[config.mk]
export PLATFORM = ihp-sg13g2
export DESIGN_NAME = decode_hazard_controller
export DESIGN_NICKNAME = d
export VERILOG_FILES = /design/src/rtl/decode_ctrl_pkg.sv /design/src/rtl/ctrl_down_counter.sv /design/src/rtl/decode_hazard_controller.sv
export SDC_FILE = /design/constraint.sdc
export NUM_CORES = 1
export LEC_CHECK = 0
export BUFFER_PORTS_ARGS = -buffer_cell sg13g2_buf_4
export CORE_AREA = 20 20 83 86
export DETAILED_ROUTE_END_ITERATION = 10
export DIE_AREA = 0 0 103 106
export MAX_ROUTING_LAYER = Metal4
export PLACE_DENSITY = 0.49
export SETUP_SLACK_MARGIN = 0.02
export SYNTH_ARGS = -nofsm -noshare
export SYNTH_HDL_FRONTEND = slang
export SYNTH_SLANG_ARGS = --single-unit
export TNS_END_PERCENT = 30
[constraint.sdc]
create_clock -name clk -period 1.2 [get_ports clk]
set_clock_uncertainty 0.15 [all_clocks]
set_input_delay 0.12 -clock clk [delete_from_list [all_inputs] [get_ports clk]]
set_output_delay 0.12 -clock clk [all_outputs]
set_load 0.01 [all_outputs]
[src/rtl/decode_ctrl_pkg.sv]
// rtl/decode_ctrl_pkg.sv - shared types and constants for the decode hazard controller
package decode_ctrl_pkg;

  typedef enum logic [1:0] {
    RUN   = 2'b00,
    MULTI = 2'b01,
    FLUSH = 2'b10
  } ctrl_state_t;

  localparam int DEF_FLUSH_CYCLES = 2;
  localparam int DEF_MULTI_LAT    = 4;

  // Bits needed for the shared counter, never less than one.
  function automatic int cnt_width(input int a, input int b);
    int m;
    m = (a > b) ? a : b;
    return (m > 1) ? $clog2(m) : 1;
  endfunction

endpackage

[src/rtl/ctrl_down_counter.sv]
// rtl/ctrl_down_counter.sv - loadable down counter with zero flag, saturating at zero
module ctrl_down_counter #(
  parameter int WIDTH = 2
) (
  input  logic             clk,
  input  logic             rst_n,
  input  logic             load,
  input  logic [WIDTH-1:0] load_value,
  input  logic             dec,
  output logic             zero
);

  logic [WIDTH-1:0] count;

  always_ff @(posedge clk or negedge rst_n) begin
    if (!rst_n) begin
      count <= '0;
    end else if (load) begin
      count <= load_value;
    end else if (dec && (count != '0)) begin
      count <= count - 1'b1;
    end
  end

  assign zero = (count == '0);

endmodule

[src/rtl/decode_hazard_controller.sv]
// rtl/decode_hazard_controller.sv - stall/flush sequencing for the decode stage
module decode_hazard_controller
  import decode_ctrl_pkg::*;
#(
  parameter int REG_W        = 4,
  parameter int FLUSH_CYCLES = DEF_FLUSH_CYCLES,
  parameter int MULTI_LAT    = DEF_MULTI_LAT
) (
  input  logic             clk,
  input  logic             rst_n,
  input  logic [REG_W-1:0] RA1D,
  input  logic [REG_W-1:0] RA2D,
  input  logic             UseRA1D,
  input  logic             UseRA2D,
  input  logic [REG_W-1:0] WA3E,
  input  logic             RegWriteE,
  input  logic             MemtoRegE,
  input  logic             BranchTakenE,
  input  logic             MultiD,
  output logic             StallF,
  output logic             StallD,
  output logic             FlushD,
  output logic             FlushE,
  output logic             BusyE,
  output logic [1:0]       StateO
);

  localparam int CW = cnt_width(FLUSH_CYCLES, MULTI_LAT);
  localparam logic [CW-1:0] MULTI_LOAD = CW'(MULTI_LAT - 2);
  // The counter holds the FLUSH cycles still to come after the current one,
  // so the branch cycle plus the FLUSH window totals FLUSH_CYCLES.
  localparam logic [CW-1:0] FLUSH_LOAD  = CW'((FLUSH_CYCLES >= 2) ? FLUSH_CYCLES - 2 : 0);
  localparam bit            FLUSH_ENTER = (FLUSH_CYCLES >= 2);

  ctrl_state_t state, state_next;
  logic        cnt_load, cnt_dec, cnt_zero;
  logic [CW-1:0] cnt_value;
  logic        lw_stall;

  assign lw_stall = MemtoRegE & RegWriteE &
                    ((UseRA1D & (RA1D == WA3E)) | (UseRA2D & (RA2D == WA3E)));

  always_ff @(posedge clk or negedge rst_n) begin
    if (!rst_n) begin
      state <= RUN;
    end else begin
      state <= state_next;
    end
  end

  always_comb begin
    state_next = state;
    cnt_load   = 1'b0;
    cnt_value  = '0;
    cnt_dec    = 1'b0;
    StallF     = 1'b0;
    StallD     = 1'b0;
    FlushD     = 1'b0;
    FlushE     = 1'b0;
    BusyE      = 1'b0;
    case (state)
      RUN: begin
        if (BranchTakenE) begin
          FlushD = 1'b1;
          FlushE = 1'b1;
          if (FLUSH_ENTER) begin
            state_next = FLUSH;
            cnt_load   = 1'b1;
            cnt_value  = FLUSH_LOAD;
          end
        end else if (lw_stall) begin
          StallF = 1'b1;
          StallD = 1'b1;
          FlushE = 1'b1;
        end else if (MultiD) begin
          state_next = MULTI;
          cnt_load   = 1'b1;
          cnt_value  = MULTI_LOAD;
        end
      end
      MULTI: begin
        StallF = 1'b1;
        StallD = 1'b1;
        BusyE  = 1'b1;
        if (cnt_zero) state_next = RUN;
        else          cnt_dec    = 1'b1;
      end
      FLUSH: begin
        FlushD = 1'b1;
        if (BranchTakenE) begin
          FlushE    = 1'b1;
          cnt_load  = 1'b1;
          cnt_value = FLUSH_LOAD;
        end else if (cnt_zero) begin
          state_next = RUN;
        end else begin
          cnt_dec = 1'b1;
        end
      end
      default: state_next = RUN;
    endcase
  end

  ctrl_down_counter #(.WIDTH(CW)) u_cnt (
    .clk        (clk),
    .rst_n      (rst_n),
    .load       (cnt_load),
    .load_value (cnt_value),
    .dec        (cnt_dec),
    .zero       (cnt_zero)
  );

  assign StateO = state;

endmodule

[ihp-sg13g2_excerpts/config.mk]
# Excerpt of ihp-sg13g2/config.mk
# A value set with ?= is a default, which the design's own settings replace.
export DONT_USE_CELLS += \
sg13g2_lgcp_1 \
sg13g2_sighold \
sg13g2_slgcp_1 \
sg13g2_dfrbp_2
export IO_PLACER_V ?= Metal2
export IO_PLACER_H ?= Metal3
export MIN_ROUTING_LAYER    ?= Metal2
export MAX_ROUTING_LAYER    ?= Metal5
[ihp-sg13g2_excerpts/tech.lef]
# Excerpt of ihp-sg13g2/lef/sg13g2_tech.lef
LAYER Metal1
  TYPE ROUTING ;
  DIRECTION HORIZONTAL ;
  PITCH 0.42 ;
  WIDTH 0.16 ;
END Metal1
LAYER Metal2
  TYPE ROUTING ;
  DIRECTION VERTICAL ;
  PITCH 0.48 ;
  WIDTH 0.20 ;
END Metal2
LAYER Metal3
  TYPE ROUTING ;
  DIRECTION HORIZONTAL ;
  PITCH 0.42 ;
  WIDTH 0.20 ;
END Metal3
LAYER Metal4
  TYPE ROUTING ;
  DIRECTION VERTICAL ;
  PITCH 0.48 ;
  WIDTH 0.20 ;
END Metal4
LAYER Metal5
  TYPE ROUTING ;
  DIRECTION HORIZONTAL ;
  PITCH 0.42 ;
  WIDTH 0.20 ;
END Metal5
# Excerpt of ihp-sg13g2/lef/sg13g2_stdcell.lef
SITE CoreSite
  CLASS CORE ;
  SIZE 0.48 BY 3.78 ;
END CoreSite
[ihp-sg13g2_excerpts/setRC.tcl]
# Excerpt of ihp-sg13g2/setRC.tcl
# Resistance in kohm and capacitance in pF, per um of wire. Final timing uses extracted values instead.
set_layer_rc -layer Metal2 -resistance 2.53519E-03 -capacitance 1.69121E-04
set_layer_rc -layer Metal3 -resistance 1.54329E-03 -capacitance 1.82832E-04
set_layer_rc -layer Metal4 -resistance 6.31424E-04 -capacitance 1.66454E-04
set_layer_rc -layer Metal5 -resistance 6.84051E-04 -capacitance 8.57431E-05
set_wire_rc -signal -resistance 2.07259E-03 -capacitance 1.73072E-04
set_wire_rc -clock -resistance 2.48603E-03 -capacitance 1.44812E-04
[ihp-sg13g2_excerpts/cells.lib]
/* Excerpt of the cell library that the flow read, with its values unchanged. It holds, for a
   selection of cell families, the type with the most instances after synthesis of run 1. Some cells
   of the worst setup path after synthesis of run 1 are included. Some of that path's arcs have
   their delay table, in full. Other cells, attributes and tables are omitted. */
/* ihp-sg13g2/lib/sg13g2_stdcell_typ_1p20V_25C.lib */
library (sg13g2_stdcell_typ_1p20V_25C) {
  delay_model : table_lookup;
  capacitive_load_unit (1,pf);
  leakage_power_unit : "1pW";
  time_unit : "1ns";
  voltage_unit : "1V";
  input_threshold_pct_fall : 50;
  input_threshold_pct_rise : 50;
  nom_temperature : 25;
  nom_voltage : 1.2;
  output_threshold_pct_fall : 50;
  output_threshold_pct_rise : 50;
  slew_lower_threshold_pct_fall : 20;
  slew_lower_threshold_pct_rise : 20;
  slew_upper_threshold_pct_fall : 80;
  slew_upper_threshold_pct_rise : 80;
  operating_conditions (sg13g2_stdcell_typ_1p20V_25C) {
    process : 1;
    temperature : 25;
    voltage : 1.2;
  }
  lu_table_template (TIMING_DELAY_7x7ds1) {
    variable_1 : input_net_transition;
    variable_2 : total_output_net_capacitance;
  }
  cell (sg13g2_and4_1) {
    area : 14.5152;
    pin (X) {
      direction : "output";
      function : "(A*B*C*D)";
      max_capacitance : 0.3;
      timing () {
        related_pin : "D";
        timing_sense : positive_unate;
        timing_type : combinational;
        cell_rise (TIMING_DELAY_7x7ds1) {
          index_1 ("0.0186, 0.0966, 0.174, 0.3294, 0.6408, 1.263, 2.5074");
          index_2 ("0.001, 0.0234, 0.039, 0.0648, 0.108, 0.18, 0.3");
          values ( \
            "0.139669, 0.222515, 0.268042, 0.340424, 0.460277, 0.659686, 0.992166", \
            "0.167619, 0.250848, 0.296248, 0.368772, 0.488779, 0.688332, 1.02136", \
            "0.188147, 0.272422, 0.317811, 0.390374, 0.51056, 0.710065, 1.04319", \
            "0.219707, 0.306693, 0.352879, 0.425586, 0.545731, 0.74549, 1.07782", \
            "0.266848, 0.358678, 0.406037, 0.478739, 0.599117, 0.799065, 1.13135", \
            "0.328531, 0.433812, 0.482444, 0.556144, 0.67682, 0.876498, 1.209", \
            "0.406744, 0.535035, 0.590055, 0.667628, 0.790693, 0.991839, 1.32368" \
          );
        }
      }
    }
    pin (A) {
      direction : "input";
      capacitance : 0.00236977;
    }
    pin (B) {
      direction : "input";
      capacitance : 0.00249579;
    }
    pin (C) {
      direction : "input";
      capacitance : 0.00249119;
    }
    pin (D) {
      direction : "input";
      capacitance : 0.00249915;
    }
  }
  cell (sg13g2_buf_1) {
    area : 7.2576;
    pin (X) {
      direction : "output";
      function : "A";
      max_capacitance : 0.3;
      timing () {
        related_pin : "A";
        timing_sense : positive_unate;
        timing_type : combinational;
        cell_rise (TIMING_DELAY_7x7ds1) {
          index_1 ("0.0186, 0.0966, 0.174, 0.3294, 0.6408, 1.263, 2.5074");
          index_2 ("0.001, 0.0234, 0.039, 0.0648, 0.108, 0.18, 0.3");
          values ( \
            "0.0497009, 0.115315, 0.158891, 0.230819, 0.350969, 0.551218, 0.884669", \
            "0.0829743, 0.149228, 0.192875, 0.26469, 0.385024, 0.585176, 0.91895", \
            "0.103788, 0.170779, 0.214343, 0.286279, 0.406452, 0.606907, 0.940268", \
            "0.132908, 0.202704, 0.246186, 0.317797, 0.437829, 0.63809, 0.971759", \
            "0.172056, 0.249008, 0.292117, 0.363637, 0.483223, 0.683356, 1.01661", \
            "0.224761, 0.315172, 0.358203, 0.429152, 0.5489, 0.747993, 1.08054", \
            "0.295565, 0.406667, 0.45348, 0.525325, 0.64542, 0.845755, 1.1786" \
          );
        }
      }
    }
    pin (A) {
      direction : "input";
      capacitance : 0.00226339;
    }
  }
  cell (sg13g2_nand2b_1) {
    area : 9.072;
    cell_leakage_power : 128.618;
    pin (Y) {
      direction : "output";
      function : "!(!A_N*B)";
      max_capacitance : 0.3;
    }
    pin (A_N) {
      direction : "input";
      capacitance : 0.00224218;
    }
    pin (B) {
      direction : "input";
      capacitance : 0.00302537;
    }
  }
  cell (sg13g2_o21ai_1) {
    area : 9.072;
    cell_leakage_power : 126.64;
    pin (Y) {
      direction : "output";
      function : "!((A1+A2)*B1)";
      max_capacitance : 0.3;
    }
    pin (A1) {
      direction : "input";
      capacitance : 0.00337155;
    }
    pin (A2) {
      direction : "input";
      capacitance : 0.0033406;
    }
    pin (B1) {
      direction : "input";
      capacitance : 0.00320963;
    }
  }
  cell (sg13g2_xor2_1) {
    area : 14.5152;
    cell_leakage_power : 184.817;
    pin (X) {
      direction : "output";
      function : "(A^B)";
      max_capacitance : 0.3;
    }
    pin (A) {
      direction : "input";
      capacitance : 0.00574527;
    }
    pin (B) {
      direction : "input";
      capacitance : 0.00513561;
    }
  }
}
# [Yosys cells after proc, flatten, opt, wreduce, memory -nomap -nowiden]
# Index checks and enable logic that the tools add are counted.
[totals] register_bits=4 inputBits=20 out_inout_bits=7 wordCells=48
[classes] add_sub_neg=1 n_eq_ne=7 mux=27 n_bitwise=5 reduce_logical=6
[op_table] operator="2-bit two-way mux" count=11
[op_table] operator="1-bit two-way mux" count=10
[op_table] operator="1-bit case mux with 2 select lines" count=5
[op_table] operator="4-bit equality test" count=2
[op_table] operator="3-bit inequality test (second input constant)" count=2
[op_table] operator="2-bit case mux with 3 select lines" count=1
[op_table] operator="1-bit bitwise AND" count=4
[op_table] operator="2-bit logical NOT" count=2
[op_table] operator="2-bit nonzero test" count=2
[op_table] operator="3-bit AND reduction" count=1
[op_table] operator="2-bit by 1-bit equality test with 1-bit output (second input constant)" count=1
[op_table] operator="2-bit equality test (second input constant)" count=1
[op_table] operator="2-bit inequality test (second input constant)" count=1
[op_table] operator="2-bit by 1-bit subtractor with 2-bit output (second input constant)" count=1
[op_table] operator="1-bit logical AND" count=1
[op_table] operator="1-bit bitwise OR" count=1

# [Logic depth before layout (Yosys ltp)]
# Gate-level depths: netlist of run 1.
[depth] ltp_word=8 ltp_mapped=5 depth_no_buf=4

# [Cells and area by module]
# A second synthesis of run 1 with hierarchy kept.
[hier_totals] hier_cells=50 area_unflattened_um2=660.4
[modules_own_cells] module="decode_hazard_controller" instances=1 cells_each=39 area_per_inst_um2=484.4 seq_area_each_um2=98.0
[modules_own_cells] module="ctrl_down_counter" instances=1 cells_each=11 area_per_inst_um2=176.0 seq_area_each_um2=98.0

# [Worst setup path before layout of run 1]
# Ideal clock, no wire load.
[synth_path] kind="input to output" start="input WA3E[3]" end="output StallF" arrival_time_ns=0.760 required_ns=0.930 slack_ns=0.170 path_stages=5 n_path_buf=1 cell_sequence="xnor2_1 > and4_1 > a22oi_1 > o21ai_1 > buf_1"
[synth_via] elab_chain_len=7 word_cells_on_any_way=9 cone_classes="eq/ne (2); mux (3); bitwise (4)"
[synth_lines] element="start: declaration" line="decode_hazard_controller.sv:15" text="input logic [REG_W-1:0] WA3E,"
[synth_lines] element="4-bit equality test" line="decode_hazard_controller.sv:41" text="((UseRA1D & (RA1D == WA3E)) | (UseRA2D & (RA2D == WA3E)));"
[synth_lines] element="1-bit bitwise AND" line="decode_hazard_controller.sv:41"
[synth_lines] element="1-bit bitwise OR (*)" line="decode_hazard_controller.sv:41"
[synth_lines] element="1-bit bitwise AND (*)" line="decode_hazard_controller.sv:40" text="assign lw_stall = MemtoRegE & RegWriteE &"
[synth_lines] element="1-bit two-way mux (*) (2 in series)"
[synth_lines] element="1-bit case mux with 2 select lines (*)"
[synth_lines] element="end: declaration" line="decode_hazard_controller.sv:20" text="output logic StallF,"
# Mark *: on every way between the ends. The rest lies on a longest branch, timed or not.

# [Worst setup path in the final report of run 1]
[layout_path] start="input WA3E[3]" end="output StallD"
[layout_via] elab_chain_len=7 word_cells_on_any_way=9 cone_classes="eq/ne (2); mux (3); bitwise (4)"
[layout_lines] element="4-bit equality test" line="decode_hazard_controller.sv:41"
[layout_lines] element="1-bit bitwise AND" line="decode_hazard_controller.sv:41"
[layout_lines] element="1-bit bitwise OR (*)" line="decode_hazard_controller.sv:41"
[layout_lines] element="1-bit bitwise AND (*)" line="decode_hazard_controller.sv:40"
[layout_lines] element="1-bit two-way mux (*)" line="decode_hazard_controller.sv:71" text="end else if (lw_stall) begin"
[layout_lines] element="1-bit two-way mux (*)" line="decode_hazard_controller.sv:63" text="if (BranchTakenE) begin"
[layout_lines] element="1-bit case mux with 2 select lines (*)" line="decode_hazard_controller.sv:61" text="case (state)"
[layout_lines] element="end: declaration" line="decode_hazard_controller.sv:21" text="output logic StallD,"
# Marked as above.

# [Use of the excerpt's cells after synthesis of run 1]
[synth_cell_usage] cell_type="o21ai_1" count=7 area_um2=63.5
[synth_cell_usage] cell_type="xor2_1" count=6 area_um2=87.1
[synth_cell_usage] cell_type="nand2b_1" count=5 area_um2=45.4
[synth_cell_usage] cell_type="and4_1" count=2 area_um2=29.0
[synth_cell_usage] cell_type="buf_1" count=1 area_um2=7.3
[synth_cell_usage] cell_type="types not in the excerpt (17)" count=30 area_um2=471.7
[synth_cell_usage] cell_type="all cells" count=51 area_um2=703.9

# [Worst setup path after synthesis of run 1, arc by arc]
# Ideal clock, no wire load.
[synth_path_start] kind="input to output" port_arrival_ns=0.1200
[synth_path_arcs] cell_type="xnor2_1" arc="A->Y" edge_in_out="rise->rise" input_transition_ns=0.0000 load_cap_pF=0.0026 arc_delay_ns=0.0702 t_out_ns=0.1902
[synth_path_arcs] cell_type="and4_1" arc="D->X" edge_in_out="rise->rise" input_transition_ns=0.0499 load_cap_pF=0.0062 arc_delay_ns=0.1702 t_out_ns=0.3604
[synth_path_arcs] cell_type="a22oi_1" arc="A2->Y" edge_in_out="rise->fall" input_transition_ns=0.0509 load_cap_pF=0.0098 arc_delay_ns=0.0995 t_out_ns=0.4599
[synth_path_arcs] cell_type="o21ai_1" arc="A1->Y" edge_in_out="fall->rise" input_transition_ns=0.0896 load_cap_pF=0.0123 arc_delay_ns=0.1736 t_out_ns=0.6335
[synth_path_arcs] cell_type="buf_1" arc="A->X" edge_in_out="rise->rise" input_transition_ns=0.1586 load_cap_pF=0.0100 arc_delay_ns=0.1265 t_out_ns=0.7600
[synth_path_end] arrival_time_ns=0.7600 required_ns=0.9300 slack_ns=0.1700

==> results.py, run 1 <==
metrics = {
    "route": {
        "finalWirelength_um": 1850,
        "vias": 424,
        "vias_per_cell": 5.30,
        "drc": 0,
        "dr.pass1.iters": 4,
        "ant_nets": 0,
        "dr.first_iter.drc_count": 16,
        "wl_per_cell_um": 23.2,
    },
    "sta": {
        "grt_setup_unrepaired": "no",
        "tightest_slew_ps": 160,
        "fmax_ghz": 0.883,
        "period_minus_slack_ps": 1130,
        "finalSetupViolCount": 0,
        "slew_headroom_pct": 93.6,
        "drv_fanout": 0,
        "final.setup.tns_ps": 0,
        "fin_crit_sh_pct": 94.4,
        "finalHoldViolations": 0,
        "maxSlewViolCount": 0,
        "hold-worst-slack_ps": 23.1,
    },
    "die": {
        "dieHeight_um": 106,
        "die-area_um2": 10900,
        "n_tap_cell": 0,
        "fp-row-count": 16,
        "ios": 27,
        "start_util_pct": 18.7,
        "dieWidth_um": 103,
        "coreArea_um2": 3770,
    },
    "clocking": {
        "post-cts-setup-buffers": 0,
        "cts_resized": 0,
        "htreeDepth": 1,
        "ctsHoldBuffers": 0,
        "clock-root-buffer": "buf_2",
        "clkSinkCount": 4,
        "cts_buffers": 3,
        "clk_pin_slew_worst_paths_ps": 30,
        "cts_tree": "built",
        "cts_buffer_depth": 2,
        "clk_latency_ps": 130,
    },
    "power": {
        "finalPower_uw": 420,
        "pwr-share-seq_pct": 49.8,
        "p_per_area_nw_per_um2": 381,
        "switching_power_uw": 94.2,
        "leakage_nw": 174,
        "ir_worst_vdd_mv": 0.922,
        "p_int_uw": 326,
        "swShare_pct": 22.4,
        "clkPwrFrac_pct": 19.0,
        "p_comb_share_pct": 31.1,
    },
    "cells_and_area": {
        "instances_no_fill": 80,
        "finalNetCount": 102,
        "syn_to_final_growth_pct": 56.4,
        "antenna_cells": 0,
        "drive_gt1_share_pct": 41.3,
        "fill_cells": 261,
    },
    "setup_path": {
        "slowest_delay_ps": 180,
        "crit_fanout": 3,
        "cp-end-kind": "primary output",
        "arrival_ps": 860,
        "cp_slowest_cell": "and4_1",
        "start_kind": "input pin",
        "required_ps": 930,
        "cp_cell_sequence": "buf_4, xnor2_1, and4_1, a22oi_1, o21ai_1, buf_4",
        "path_common_cell": "buf_4",
        "crit_buf_inv": 2,
        "cpLargestDelayFamily": "compound AO/OA/AOI/OAI gates",
        "critPathKind": "input pin to primary output",
    },
    "place": {
        "place_inst": 76,
        "io_buffers": 26,
        "gp_congestion": 0.712,
        "dp_hpwl_um": 1650,
    },
    "synth": {
        "synth.yosys.warnings": 1,
        "yosysTopAreaCellShare_pct": 27.8,
        "syn_area_per_cell_um2": 13.8,
        "synthTopCellsByCount": "o21ai_1, xor2_1, nand2b_1",
        "ys_ff_latch": 4,
        "synth_flop_cell": "dfrbpq_1",
        "synth_top_area_cell": "dfrbpq_1",
        "synth_most_common_cell": "o21ai_1",
        "synth_area_um2": 704,
        "synth.area.top_cells": "dfrbpq_1, xor2_1, o21ai_1",
        "netlist-cell-type-count": 22,
        "syn-num-nets": 71,
        "ys_seq_area_share_pct": 27.8,
        "syn_inst": 51,
    },
    "global_route": {
        "grt_max_degree": 9,
        "grt_usage_pct": 3.51,
        "antenna_found_initial": 0,
        "grt_pass1_wl_um": 2830,
        "grt_pass1_vias": 473,
        "gr-total-overflow": 0,
    },
    "min_path": {
        "hold_class": "input pin to async pin",
    },
    "status": {
        "run_status": "finished, final reports clean",
    },
    "flow_run": {
        "cap_violations": 0,
    },
}
[power groups by stage]
stage,combinational (mW),clock [mW],sequential [mW]
4_1_cts,0.132,0.0830,0.209
3_3_place_gp,0.131,0,0.211
5_1_grt,0.144,0.0918,0.210
6_report,0.131,0.0800,0.209
3_5_place_dp,0.131,0,0.211
2_1_floorplan,0.0650,0,0.204
[state kept, by name, summed over array words and instances (netlist names)]
register / count
StateO: 2
u_cnt.count: 2
[final timing paths]
| kind | end | slack, ps | cells past startpoint | startpoint |
|---|---|---|---|---|
| max | StallD | 70 | 6 | WA3E[3] |
| min reg2reg | u_cnt.count[1]$_DFFE_PN0P_ | 220 | 2 | u_cnt.count[1]$_DFFE_PN0P_ |
| max in group asynchronous | StateO[1]$_DFFE_PN0P_ | 860 | 1 | rst_n |
| min | u_cnt.count[0]$_DFFE_PN0P_ | 20 | 1 | rst_n |
| min in group clk | StateO[1]$_DFFE_PN0P_ | 40 | 3 | BranchTakenE |
| max reg2reg | u_cnt.count[0]$_DFFE_PN0P_ | 220 | 5 | StateO[1]$_DFFE_PN0P_ |
[placed cells by master, fill, tap and decap left out]
| cell type | count |
|---|---|
| nand2_1 | 2 |
| or2_1 | 2 |
| and4_1 | 2 |
| nor2_1 | 2 |
| nor3_1 | 1 |
| a221oi_1 | 1 |
| and2_1 | 1 |
| nor2b_1 | 3 |
| inv_1 | 2 |
| xor2_1 | 6 |
| nand3b_1 | 1 |
| o21ai_1 | 7 |
| dfrbpq_1 | 4 |
| a21oi_1 | 1 |
| buf_2 | 4 |
| buf_4 | 26 |
| buf_1 | 2 |
| a22oi_1 | 2 |
| nor3_2 | 3 |
| a21o_1 | 1 |
| xnor2_1 | 2 |
| nand2b_1 | 5 |
[worst register-to-register path, stage delays in order (launching register included)]
cell,delay [ps]
dfrbpq_1,260
buf_2,140
nor2_1,50
a21o_1,120
a22oi_1,90
o21ai_1,60
[per-stage QoR]
stage | instance area (µm²) | util, % | worst slack (ps)
floorplan | 704 | - | 170
detailed placement | 1070 | 28.3 | 55.7
finish | 1100 | 29.2 | 67.0
CTS | 1090 | 29.0 | 50.1
global placement | 1070 | 28.3 | 74.0
global route | 1100 | 29.2 | 26.1
[final cells by class]
class	count	area [µm²]	area share, %
Sequential cell	4	196	17.8
Clock buffer	3	27.2	2.47
Multi-Input combinational cell	42	466	42.3
Inverter	2	10.9	0.988
Timing Repair Buffer	29	401	36.4
[kinds of logic (layout without fill, tap and decap cells)]
| logic type | Yosys count | in the layout | synth area share, % |
|---|---|---|---|
| AND/OR/NAND/NOR | 22 | 22 | 32.5 |
| AO/OA/AOI/OAI | 12 | 12 | 17.3 |
| XOR/XNOR | 8 | 8 | 16.5 |
| buffers and inverters | 5 | 34 | 5.93 |
| flip-flops | 4 | 4 | 27.8 |
[routing by layer]
metal | vias to the layer above | share of wire [%] | global-route usage [%] | wire, µm
Metal1 | 235 | - | - | -
Metal2 | 189 | 34 | 3.54 | 639
Metal3 | 0 | 66 | 5.99 | 1210
Metal4 | 0 | 0 | 0 | 0
Metal5 | - | 0 | - | 0
No activity file was read; power rests on OpenSTA's default activity.
==> inputs of run 2 (changes only) <==
--- a/config.mk
+++ b/config.mk
@@ -11,6 +11,7 @@
 export DIE_AREA = 0 0 103 106
 export MAX_ROUTING_LAYER = Metal4
 export PLACE_DENSITY = 0.49
+export REMOVE_ABC_BUFFERS = 1
 export SETUP_SLACK_MARGIN = 0.02
 export SYNTH_ARGS = -nofsm -noshare
 export SYNTH_HDL_FRONTEND = slang
==> constraint.sdc (replaced) <==
create_clock -name clk -period 1.2 [get_ports clk]
set_clock_uncertainty 0.15 [all_clocks]
set_input_delay 0.12 -clock clk [delete_from_list [all_inputs] [get_ports clk]]
set_output_delay 0.12 -clock clk [all_outputs]
set_load 0.1 [all_outputs]
==> run 2 against run 1 <==
  * Final area increased by 14%
  * Cell count increased by 6.3%
  * Largest cell class is now buffers
  * Clock-buffer cell count stayed put
  * Worst setup slack lost 33 ps
  * Largest power group is now combinational cells
  * Critical path depth up 1
  * Global-route usage increased by 0.70 points
  * Combinational power grew 71%
  * Sequential power barely moved
==> results.py, run 2 (synthesized netlist as in run 1, its figures left out) <==
metrics = {
    "setup_path": {
        "crit_buf_inv": 3,
        "cp_slowest_cell": "and4_1",
        "critPathKind": "input pin to primary output",
        "cp_cell_sequence": "buf_4, xnor2_1, and4_1, a22oi_1, o21ai_1, buf_2, buf_16",
        "start_kind": "input pin",
        "required_ps": 930,
        "crit_fanout": 3,
        "cp-end-kind": "primary output",
        "rrSetupSlack_ps": 200,
        "r2r-end": "u_cnt.count[1]$_DFFE_PN0P_",
        "arrival_ps": 900,
        "rr_worst_depth": 5,
        "timing.rr.start": "StateO[1]$_DFFE_PN0P_",
        "slowest_delay_ps": 160,
        "cpLargestDelayFamily": "buffers and inverters",
    },
    "die": {
        "n_tap_cell": 0,
        "coreArea_um2": 3770,
        "die-area_um2": 10900,
        "dieWidth_um": 103,
        "start_util_pct": 18.7,
        "ios": 27,
        "fp-row-count": 16,
        "dieHeight_um": 106,
    },
    "sta": {
        "slew_headroom_pct": 93.2,
        "tightest_slew_ps": 169,
        "finalSetupViolCount": 0,
        "maxSlewViolCount": 0,
        "hold-worst-slack_ps": 22.5,
        "period_minus_slack_ps": 1170,
        "drv_fanout": 0,
        "finalHoldViolations": 0,
        "fin_crit_sh_pct": 97.1,
        "fmax_ghz": 0.858,
        "final.setup.tns_ps": 0,
        "grt_setup_unrepaired": "yes",
    },
    "flow_run": {
        "cap_violations": 0,
    },
    "clocking": {
        "clkSinkCount": 4,
        "cts_tree": "built",
        "cts_buffers": 3,
        "clk_latency_ps": 130,
        "clk_pin_slew_worst_paths_ps": 30,
        "cts_buffer_depth": 2,
        "htreeDepth": 1,
        "clock-root-buffer": "buf_2",
        "ctsHoldBuffers": 0,
    },
    "power": {
        "ir_worst_vdd_mv": 2.64,
        "leakage_nw": 169,
        "p_per_area_nw_per_um2": 408,
        "finalPower_uw": 512,
    },
    "place": {
        "io_buffers": 26,
        "gp_congestion": 0.708,
        "dp_hpwl_um": 1870,
    },
    "cells_and_area": {
        "final_common_cell": "buf_4",
        "drive_gt1_share_pct": 38.8,
        "mostFrequentLayoutCells": "buf_4, o21ai_1, buf_1, xor2_1, buf_8",
        "fill_cells": 255,
        "finalNetCount": 107,
        "antenna_cells": 0,
        "syn_to_final_growth_pct": 78.1,
    },
    "global_route": {
        "gr-total-overflow": 0,
        "grt_usage_pct": 4.21,
        "grt_pass1_vias": 505,
        "grt_max_degree": 9,
        "grt_pass1_wl_um": 3380,
        "antenna_found_initial": 0,
    },
    "route": {
        "vias_per_cell": 5.27,
        "dr.pass1.iters": 3,
        "drc": 0,
        "ant_nets": 0,
        "vias": 448,
        "wl_per_cell_um": 25.9,
        "finalWirelength_um": 2200,
        "dr.first_iter.drc_count": 19,
    },
    "status": {
        "run_status": "finished, final reports clean",
    },
    "min_path": {
        "hold_class": "input pin to async pin",
    },
}
-- run 2: cell count changes in the layout (fill, tap and decap cells not counted) --
cell | before | now
buf_1 | 2 | 7
buf_16 | 0 | 2
buf_4 | 26 | 18
buf_8 | 0 | 6
-- run 2: worst register-to-register path, stage delays in order (launching register included) --
cell,delay (ps)
dfrbpq_1,230
buf_1,160
nor2b_1,130
nor3_1,50
o21ai_1,100
nand2b_1,60
-- run 2: through the flow --
stage / instances / utilization (%) / setup WS (ps) / cell area, µm²
2_1_floorplan: 48 / - / -1140 / 673
3_3_place_gp: 77 / 28.4 / 10.3 / 1070
3_5_place_dp: 77 / 28.4 / -24.5 / 1070
4_1_cts: 81 / 29.9 / 23.4 / 1130
5_1_grt: 85 / 33.2 / -21.4 / 1250
6_report: 85 / 33.2 / 34.4 / 1250
-- run 2: per-layer routing --
metal   vias up  global-route usage, %  wire length (µm)
Metal1      245                      -                 -
Metal2      201                   5.47               901
Metal3        2                   6.32              1270
Metal4        0                      0                35
Metal5        -                      -                 0
-- run 2: worst max-delay path by stage --
stage / startpoint / to / slack, ps / depth (start not counted)
after global routing: RA1D[3] / StallF / -20 / 7
after global placement: WA3E[3] / StallD / 10 / 6
after floorplan: StateO[1]$_DFFE_PN0P_ / StallD / -1140 / 2
final: RA1D[3] / StallD / 30 / 7
after CTS: WA3E[3] / StallD / 20 / 7
after detailed placement: WA3E[3] / StallD / -20 / 6
-- run 2: what timing repair did --
item,in CTS,in global routing
endpoints found under the setup margin,2,3
pin swaps,1,9
resized for setup,2,8
setup buffers,1,4
-- run 2: layout make-up --
class                      instances  area, µm²  share of cell area [%]
inverter                           2       10.9                   0.868
timing repair buffer              34        553                    44.1
multi-input combinational         42        466                    37.2
sequential                         4        196                    15.6
clock buffer                       3       27.2                    2.17
-- run 2: power breakdown --
group	total [mW]	internal, mW	switching, mW
combinational	0.224	0.104	0.120
clock	0.0796	0.0486	0.0308
sequential	0.208	0.196	0.0118
total	0.512	0.349	0.163
==> inputs of run 3 (changes only) <==
--- a/config.mk
+++ b/config.mk
@@ -6,12 +6,11 @@
 export NUM_CORES = 1
 export LEC_CHECK = 0
 export BUFFER_PORTS_ARGS = -buffer_cell sg13g2_buf_4
-export CORE_AREA = 20 20 83 86
+export CORE_AREA = 18 18 81 84
 export DETAILED_ROUTE_END_ITERATION = 10
-export DIE_AREA = 0 0 103 106
+export DIE_AREA = 0 0 99 102
 export MAX_ROUTING_LAYER = Metal4
 export PLACE_DENSITY = 0.49
-export REMOVE_ABC_BUFFERS = 1
 export SETUP_SLACK_MARGIN = 0.02
 export SYNTH_ARGS = -nofsm -noshare
 export SYNTH_HDL_FRONTEND = slang
==> run 3 against run 2 <==
  * Cell count decreased by 2.4%
  * Maximum frequency rose by 0.56%
  * Critical endpoint unchanged
  * Flip-flop and latch count did not move
  * Clock-buffer cell count up 1
  * Largest power group unchanged
  * Highest routed layer is now Metal3
  * Global-route usage down 0.51 points
  * Critical path depth did not move
  * Final area decreased by 1.4%
==> results.py, run 3 (synthesized netlist as in run 1, its figures left out) <==
metrics = {
    "cells_and_area": {
        "drive_gt1_share_pct": 41.0,
        "final_util_pct": 30.8,
        "finalNetCount": 104,
        "fill_cells": 280,
        "instances_no_fill": 83,
        "mostFrequentLayoutCells": "buf_4, o21ai_1, xor2_1, nand2b_1, buf_1",
        "antenna_cells": 0,
        "design_area_um2": 1240,
        "final_common_cell": "buf_4",
        "syn_to_final_growth_pct": 75.5,
    },
    "min_path": {
        "hold_class": "input pin to async pin",
    },
    "sta": {
        "tightest_slew_ps": 156,
        "drv_fanout": 0,
        "period_minus_slack_ps": 1160,
        "fin_crit_sh_pct": 96.6,
        "finalHoldViolations": 0,
        "final.setup.tns_ps": 0,
        "fmax_ghz": 0.863,
        "finalSetupViolCount": 0,
        "slew_headroom_pct": 93.8,
        "hold-worst-slack_ps": 18.6,
        "maxSlewViolCount": 0,
        "grt_setup_unrepaired": "yes",
    },
    "setup_path": {
        "start_kind": "input pin",
        "arrival_ps": 890,
        "crit_buf_inv": 3,
        "cp-end-kind": "primary output",
        "cp_slowest_cell": "and4_1",
        "rrSetupSlack_ps": 250,
        "cpLargestDelayFamily": "buffers and inverters",
        "required_ps": 930,
        "cp_cell_sequence": "buf_4, xnor2_1, and4_1, a22oi_1, o21ai_1, buf_2, buf_16",
        "crit_fanout": 3,
        "critPathKind": "input pin to primary output",
        "slowest_delay_ps": 150,
    },
    "place": {
        "place_inst": 78,
        "dp_hpwl_um": 1660,
        "place_area_um2": 1080,
        "gp_congestion": 0.641,
        "io_buffers": 26,
    },
    "clocking": {
        "clock-root-buffer": "buf_2",
        "clkSinkCount": 4,
        "cts_buffers": 3,
        "htreeDepth": 1,
        "clk_pin_slew_worst_paths_ps": 30,
        "cts_buffer_depth": 2,
        "cts_tree": "built",
        "clk_latency_ps": 140,
    },
    "die": {
        "dieHeight_um": 102,
        "n_tap_cell": 0,
        "dieWidth_um": 99,
        "start_util_pct": 17.6,
        "fp-row-count": 17,
        "ios": 27,
        "coreArea_um2": 4010,
        "die-area_um2": 10100,
    },
    "power": {
        "leakage_nw": 183,
        "p_per_area_nw_per_um2": 424,
        "ir_worst_vdd_mv": 1.52,
    },
    "route": {
        "vias": 433,
        "ant_nets": 0,
        "vias_per_cell": 5.22,
        "drc": 0,
        "dr.pass1.iters": 2,
        "finalWirelength_um": 1890,
        "dr.first_iter.drc_count": 9,
        "wl_per_cell_um": 22.7,
    },
    "global_route": {
        "grt_max_degree": 9,
        "grt_pass1_wl_um": 2900,
        "grt_usage_pct": 3.70,
        "gr-total-overflow": 0,
        "antenna_found_initial": 0,
        "grt_pass1_vias": 475,
    },
    "flow_run": {
        "cap_violations": 0,
    },
    "status": {
        "run_status": "finished, final reports clean",
    },
}
## run 3: cell types whose count changed in the layout (fill, tap and decap cells not counted)
cell	delta
buf_8	-4
buf_4	+3
buf_1	-2
buf_16	+1
dfrbpq_1	-1
dfrbpq_2	+1
## run 3: power by group
part,total [mW],internal (mW),switching (mW)
Combinational,0.220,0.103,0.117
Sequential,0.210,0.197,0.0129
Clock,0.0947,0.0581,0.0364
Total,0.524,0.358,0.166
## run 3: stage by stage
| step | power (mW) | setup WS, ps |
|---|---|---|
| after floorplan | 0.346 | -719 |
| after global placement | 0.409 | 6.24 |
| after detailed placement | 0.410 | -17.4 |
| after CTS | 0.513 | 19.5 |
| after global routing | 0.546 | -22.4 |
| final | 0.524 | 40.9 |
## run 3: metal layers
metal | part of all wire, % | track usage, % | vias up | wire length [µm]
Metal3 | 44 | 4.46 | 0 | 833
Metal5 | 0 | - | - | 0
Metal4 | 0 | 0 | 0 | 0
Metal1 | - | - | 242 | -
Metal2 | 56 | 6.44 | 191 | 1050
## run 3: final timing paths
path / cells past startpoint / startpoint / endpoint
setup / recovery: 7 / WA3E[3] / StallD
setup reg to reg: 5 / StateO[1]$_DFFE_PN0P_ / u_cnt.count[1]$_DFFE_PN0P_
max in group asynchronous: 1 / rst_n / StateO[0]$_DFFE_PN0P_
hold / removal: 1 / rst_n / u_cnt.count[0]$_DFFE_PN0P_
min in group clk: 3 / BranchTakenE / StateO[1]$_DFFE_PN0P_
hold reg to reg: 2 / u_cnt.count[1]$_DFFE_PN0P_ / u_cnt.count[1]$_DFFE_PN0P_
## run 3: area by class of cell
type / count / area, µm² / area share [%]
Inverter: 2 / 10.9 / 0.881
Sequential cell: 4 / 198 / 16.0
Multi-Input combinational cell: 42 / 466 / 37.7
Clock buffer: 4 / 34.5 / 2.79
Timing Repair Buffer: 31 / 526 / 42.6
## run 3: timing repair
action	in CTS	in global routing
resized for setup	3	5
setup endpoints to repair	3	3
setup buffers	1	0
pin swaps	1	9
hold buffers	0	0
